<file path="src/rtl/fnd_scan_ctrl.sv">
// Scan controller for a multi-digit common-anode 7-segment display sharing one decoder.
// Sequences digit commons with a blanking guard and swaps in new values only at frame boundaries.
module fnd_scan_ctrl #(
   parameter int NUM_DIGITS = 4,
   parameter int SCAN_DIV   = 50000,
   parameter int BLANK_CYC  = 16
) (
   input  logic                    i_Clk,
   input  logic                    i_Rst_n,
   input  logic                    i_Valid,
   input  logic [4*NUM_DIGITS-1:0] i_Data,
   output logic                    o_Ready,
   input  logic                    i_Blank_Lz,
   output logic [3:0]              o_Num,
   output logic [NUM_DIGITS-1:0]   o_Com,
   output logic                    o_Digit_En,
   output logic                    o_Frame_Done
);

   // state   | meaning
   // S_BLANK | all commons off, o_Num already holds the upcoming digit
   // S_SHOW  | common of the current digit on (unless leading-zero blanked)

   localparam int CNT_MAX = (SCAN_DIV > BLANK_CYC) ? SCAN_DIV : BLANK_CYC;
   localparam int CNT_W   = $clog2(CNT_MAX + 1);
   localparam int IDX_W   = (NUM_DIGITS > 1) ? $clog2(NUM_DIGITS) : 1;

   localparam logic [CNT_W-1:0] BLANK_LAST = CNT_W'(BLANK_CYC - 1);
   localparam logic [CNT_W-1:0] SHOW_LAST  = CNT_W'(SCAN_DIV - 1);
   localparam logic [IDX_W-1:0] IDX_LAST   = IDX_W'(NUM_DIGITS - 1);

   localparam logic [0:0] S_BLANK = 1'b0;
   localparam logic [0:0] S_SHOW  = 1'b1;

   logic [0:0]              state_q, state_nx;
   logic [CNT_W-1:0]        cnt_q, cnt_nx;
   logic [IDX_W-1:0]        idx_q, idx_nx;
   logic [4*NUM_DIGITS-1:0] active_q, pend_q;
   logic                    boundary, load_num, accept, zero_above;
   logic [NUM_DIGITS-1:0]   lz_blank, com_nx;
   logic [3:0]              num_nx;

   assign accept = i_Valid & o_Ready;

   // A digit is blankable when it and every more-significant nibble are zero.
   always_comb begin
      lz_blank   = '0;
      zero_above = 1'b1;
      for (int k = NUM_DIGITS - 1; k > 0; k--) begin
         zero_above  = zero_above & (active_q[4*k +: 4] == 4'h0);
         lz_blank[k] = zero_above;
      end
   end

   always_comb begin
      state_nx = state_q;
      cnt_nx   = cnt_q + 1'b1;
      idx_nx   = idx_q;
      load_num = 1'b0;
      boundary = 1'b0;
      case (state_q)
         S_BLANK: begin
            if (cnt_q == BLANK_LAST) begin
               state_nx = S_SHOW;
               cnt_nx   = '0;
            end
         end
         default: begin
            if (cnt_q == SHOW_LAST) begin
               state_nx = S_BLANK;
               cnt_nx   = '0;
               load_num = 1'b1;
               if (idx_q == IDX_LAST) begin
                  idx_nx   = '0;
                  boundary = 1'b1;
               end else begin
                  idx_nx = idx_q + 1'b1;
               end
            end
         end
      endcase
   end

   // Digit 0 of a new frame must come from the value being transferred on this edge.
   always_comb begin
      num_nx = o_Num;
      if (load_num) begin
         if (boundary && !o_Ready) begin
            num_nx = pend_q[3:0];
         end else begin
            num_nx = active_q[{idx_nx, 2'b00} +: 4];
         end
      end
   end

   always_comb begin
      com_nx = '1;
      if (state_nx == S_SHOW && !(i_Blank_Lz && lz_blank[idx_nx])) begin
         com_nx[idx_nx] = 1'b0;
      end
   end

   always_ff @(posedge i_Clk or negedge i_Rst_n) begin
      if (!i_Rst_n) begin
         state_q      <= S_BLANK;
         cnt_q        <= '0;
         idx_q        <= '0;
         active_q     <= '0;
         pend_q       <= '0;
         o_Ready      <= 1'b1;
         o_Num        <= 4'h0;
         o_Com        <= '1;
         o_Digit_En   <= 1'b0;
         o_Frame_Done <= 1'b0;
      end else begin
         state_q      <= state_nx;
         cnt_q        <= cnt_nx;
         idx_q        <= idx_nx;
         o_Num        <= num_nx;
         o_Com        <= com_nx;
         o_Digit_En   <= ~&com_nx;
         o_Frame_Done <= boundary;
         // o_Ready low means the pending buffer is full, so no accept can race the transfer.
         if (boundary && !o_Ready) begin
            active_q <= pend_q;
            o_Ready  <= 1'b1;
         end else if (accept) begin
            pend_q  <= i_Data;
            o_Ready <= 1'b0;
         end
      end
   end

endmodule

</file>
<file path="config.mk">
export PLATFORM = asap7
export DESIGN_NAME = fnd_scan_ctrl
export DESIGN_NICKNAME = d
export VERILOG_FILES = /design/src/rtl/fnd_scan_ctrl.sv
export SDC_FILE = /design/constraint.sdc
export NUM_CORES = 1
export LEC_CHECK = 0
export BUFFER_PORTS_ARGS = -buffer_cell BUFx2_ASAP7_75t_R
export CORE_ASPECT_RATIO = 0.7
export CORE_UTILIZATION = 60
export CORNER = BC
export CTS_CLUSTER_DIAMETER = 5
export DETAILED_ROUTE_END_ITERATION = 10
export PLACE_DENSITY = 0.82
export SETUP_SLACK_MARGIN = 20.0
export SLEW_MARGIN = 20
export SYNTH_ARGS = -nofsm -noshare
export SYNTH_HDL_FRONTEND = slang
export SYNTH_SLANG_ARGS = --single-unit
</file>
<file path="constraint.sdc">
# times in ps, capacitances in fF
create_clock -name i_Clk -period 600 [get_ports i_Clk]
set_input_delay 60 -clock i_Clk [delete_from_list [all_inputs] [get_ports i_Clk]]
set_output_delay 60 -clock i_Clk [all_outputs]
set_load 0.5 [all_outputs]
</file>
==> metrics.cfg <==
[pwr]
p_int_w = 0.000158
p_sw_w = 0.0000680
power_frac_seq_pct = 45.0
p_comb_share_pct = 4.5
switching_share_pct = 30.1
leakagePower_nw = 28.0
p_per_area_nw_per_um2 = 4200
irDropWorstVdd_mv = 1.53
p_clk_share_pct = 50.5

[final_layout]
final_area_um2 = 53.8
fin_nets = 419
area_growth_pct = 15.4
multi_input_area_um2 = 20.8
seq_area_um2 = 23.5
nFillCells = 428
stdcell_count = 458
layout-drive-gt1-share_pct = 27.7
diodes = 0

[critical_path]
critPathArrivalTime_ps = 353
crit_required_ps = 634
crit_type = reg2reg
start_kind = register
cp_max_fo = 26
worstSetupEndpointType = register
ff2ff_path_depth = 6

[timing]
post-route-worst-setup-slack_ps = 281
finalCriticalPeriod_ps = 319
worstMarginPinSlew_ps = 244
fin_skew_ps = 3.73
finalSetupViolations = 0
rsz0062_at_grt = no
setup_tns_ps = 0
slew_viol_final = 0
max_slew_margin_pct = 23.8
max_freq_ghz = 3.13
final.period_utilization_pct = 53.2
hold_violations = 0

[grt]
grt_overflow_total = 0
grt_pass1_wl_mm = 1.40
grt_pass1_vias = 3010
grt_max_degree = 63
grt_usage_pct = 9.40

[clock_network]
cts-buffers-inserted = 9
hold_buffers = 0
cts_sinks = 62
postCtsSetupRepairBufs = 0
ctsRootBufferMaster = BUFx2
insertion_delay_ps = 47
cts.clk_slew.worst_paths_ps = 25
cts_resized = 0
cts_tree = built
htree_levels = 3
clock_path_buffers = 2

[run]
drv_cap = 0

[route]
via_per_inst = 7.04
dr_wl_m3_um = 389
drtAntennaViolNets = 0
drc_errors = 0
drt_wl_total_um = 832
m2Wirelength_um = 310
wl_per_cell_um = 1.82
firstDrtPassIters = 4
detail_route.iter0.violations = 96
vias = 3224
wl_m4_um = 110

[worst_hold_path]
hold_class = in2reg
whs_path_depth = 2

[floorplanning]
chipHeight_um = 9.37
rows = 27
io_pins = 31
fp.dieArea_um2 = 117
die_w_um = 12.5
core_um2 = 76.4
start_util_pct = 61.0

[yosys]
synthCells = 309
syn_area_per_cell_um2 = 0.151
synth.ff_latch_count = 62
netlist_area_um2 = 46.6
synth_top_flop_cell = DFFASRHQNx1
async_reset_ff_share_pct = 100
synth_cell_types = 33
yosysSeqAreaShare_pct = 50.4
ys_warn_count = 1

[place]
dp_hpwl_um = 612
place_area_um2 = 52.1
dp.cells = 442
place.gp.congestion = 0.599
pre_cts_ws_ps = 294
portBuffers = 30

[status]
status = finished clean

-- kinds of logic (layout without fill, tap and decap cells) --
family / after synthesis / in the layout / synth area share (%)
flip-flops: 62 / 62 / 50.4
AO/OA/AOI/OAI: 71 / 71 / 16.6
XOR/XNOR: 10 / 10 / 3.44
buffers and inverters: 44 / 78 / 4.91
adder cells (fa/ha/maj): 1 / 1 / 0.282
other: 1 / 62 / 0.0939
AND/OR/NAND/NOR: 120 / 120 / 24.3
-- path summary, 6_finish.rpt --
| kind | from | end | slack [ps] |
|---|---|---|---|
| worst max-delay path | cnt_q[9]$_DFF_PN0_ | active_q[5]$_DFFE_PN0P_ | 281 |
| worst min register to register | pend_q[15]$_DFFE_PN0P_ | active_q[15]$_DFFE_PN0P_ | 40 |
| worst min-delay path | i_Data[6] | pend_q[6]$_DFFE_PN0P_ | 23 |
| max in group asynchronous | i_Rst_n | o_Ready$_DFFE_PN1P_ | 451 |
| min in group asynchronous | i_Rst_n | cnt_q[2]$_DFF_PN0_ | 41 |
| worst max register to register | cnt_q[9]$_DFF_PN0_ | active_q[5]$_DFFE_PN0P_ | 281 |
-- synthesized netlist by cell type, drive strengths merged (6+ instances only) --
cell | number | area (um2)
AND2 | 14 | 1.22
AND3 | 12 | 1.05
AND5 | 6 | 0.700
AO21 | 21 | 1.84
AOI21 | 7 | 0.816
BUF | 12 | 0.889
DFFASRHQN | 62 | 23.5
INV | 32 | 1.40
NAND2 | 24 | 2.10
NOR2 | 23 | 2.01
OA21 | 27 | 2.76
OR3 | 17 | 1.59
OR5 | 7 | 0.816
XOR2 | 8 | 1.28
-- layout make-up --
cell class,count,share of cell area (%)
Sequential cell,62,43.7
Multi-Input combinational cell,202,38.6
Tie cell,62,5.04
Timing Repair Buffer,30,4.07
Tap cell,54,2.93
Inverter,32,2.60
Clock buffer,12,2.41
Clock inverter,4,0.597
-- metal layers --
metal | vias up | share of wire, % | global-route usage [%]
M5 | 0 | 2.6 | 2.94
M4 | 27 | 13 | 3.22
M6 | 0 | 0 | 0
M1 | 1179 | - | -
M2 | 1749 | 37 | 23.6
M7 | - | 0 | 0
M3 | 269 | 47 | 16.9
-- power by group through the flow --
stage | Clock, W | Sequential [W] | Combinational, W
after floorplan | 0 | 0.000105 | 0.00000403
after global placement | 0 | 0.000105 | 0.00000980
after detailed placement | 0 | 0.000105 | 0.00000989
after CTS | 0.000115 | 0.000102 | 0.00000990
after global routing | 0.000119 | 0.000102 | 0.0000108
final | 0.000114 | 0.000102 | 0.0000101
-- registers in the layout, indices dropped and copies added (netlist names) --
signal        cells
pend_q           16
o_Ready           1
state_q           1
active_q         16
o_Frame_Done      1
o_Digit_En        1
o_Num             4
cnt_q            16
o_Com             4
idx_q             2
-- cell usage in the layout (no fill, tap or decap), drive strengths merged --
master      n
AND3       12
MAJ         1
NAND3       1
AOI21       7
AO21       21
OR5         7
AO31        1
NAND2      24
AO33        1
AOI211      3
BUF        42
AND5        6
OR4         5
OR3        17
AND2       14
OAI21       4
XNOR2       2
NOR2       23
INV        36
DFFASRHQN  62
NOR3        1
TIEHI      62
OA211       3
OA21       27
OR2         5
AOI22       4
XOR2        8
AND4        5
-- metrics by stage --
step,hold slack [ps],utilization (%),total power [W]
2_1_floorplan,34.2,-,0.000109
3_3_place_gp,41.1,68.3,0.000115
3_5_place_dp,41.1,68.3,0.000115
4_1_cts,22.1,70.4,0.000226
5_1_grt,20.1,70.4,0.000232
6_report,22.5,70.4,0.000226
-- worst max-delay path: stages, from the launching register on --
cell	delay, ps
DFFASRHQNx1	57
OR2x2	24
NOR2x1	39
NAND2x1	45
NOR2x1	79
NAND2x1	27
OA21x2	19
(Power assumes the default switching activity.)
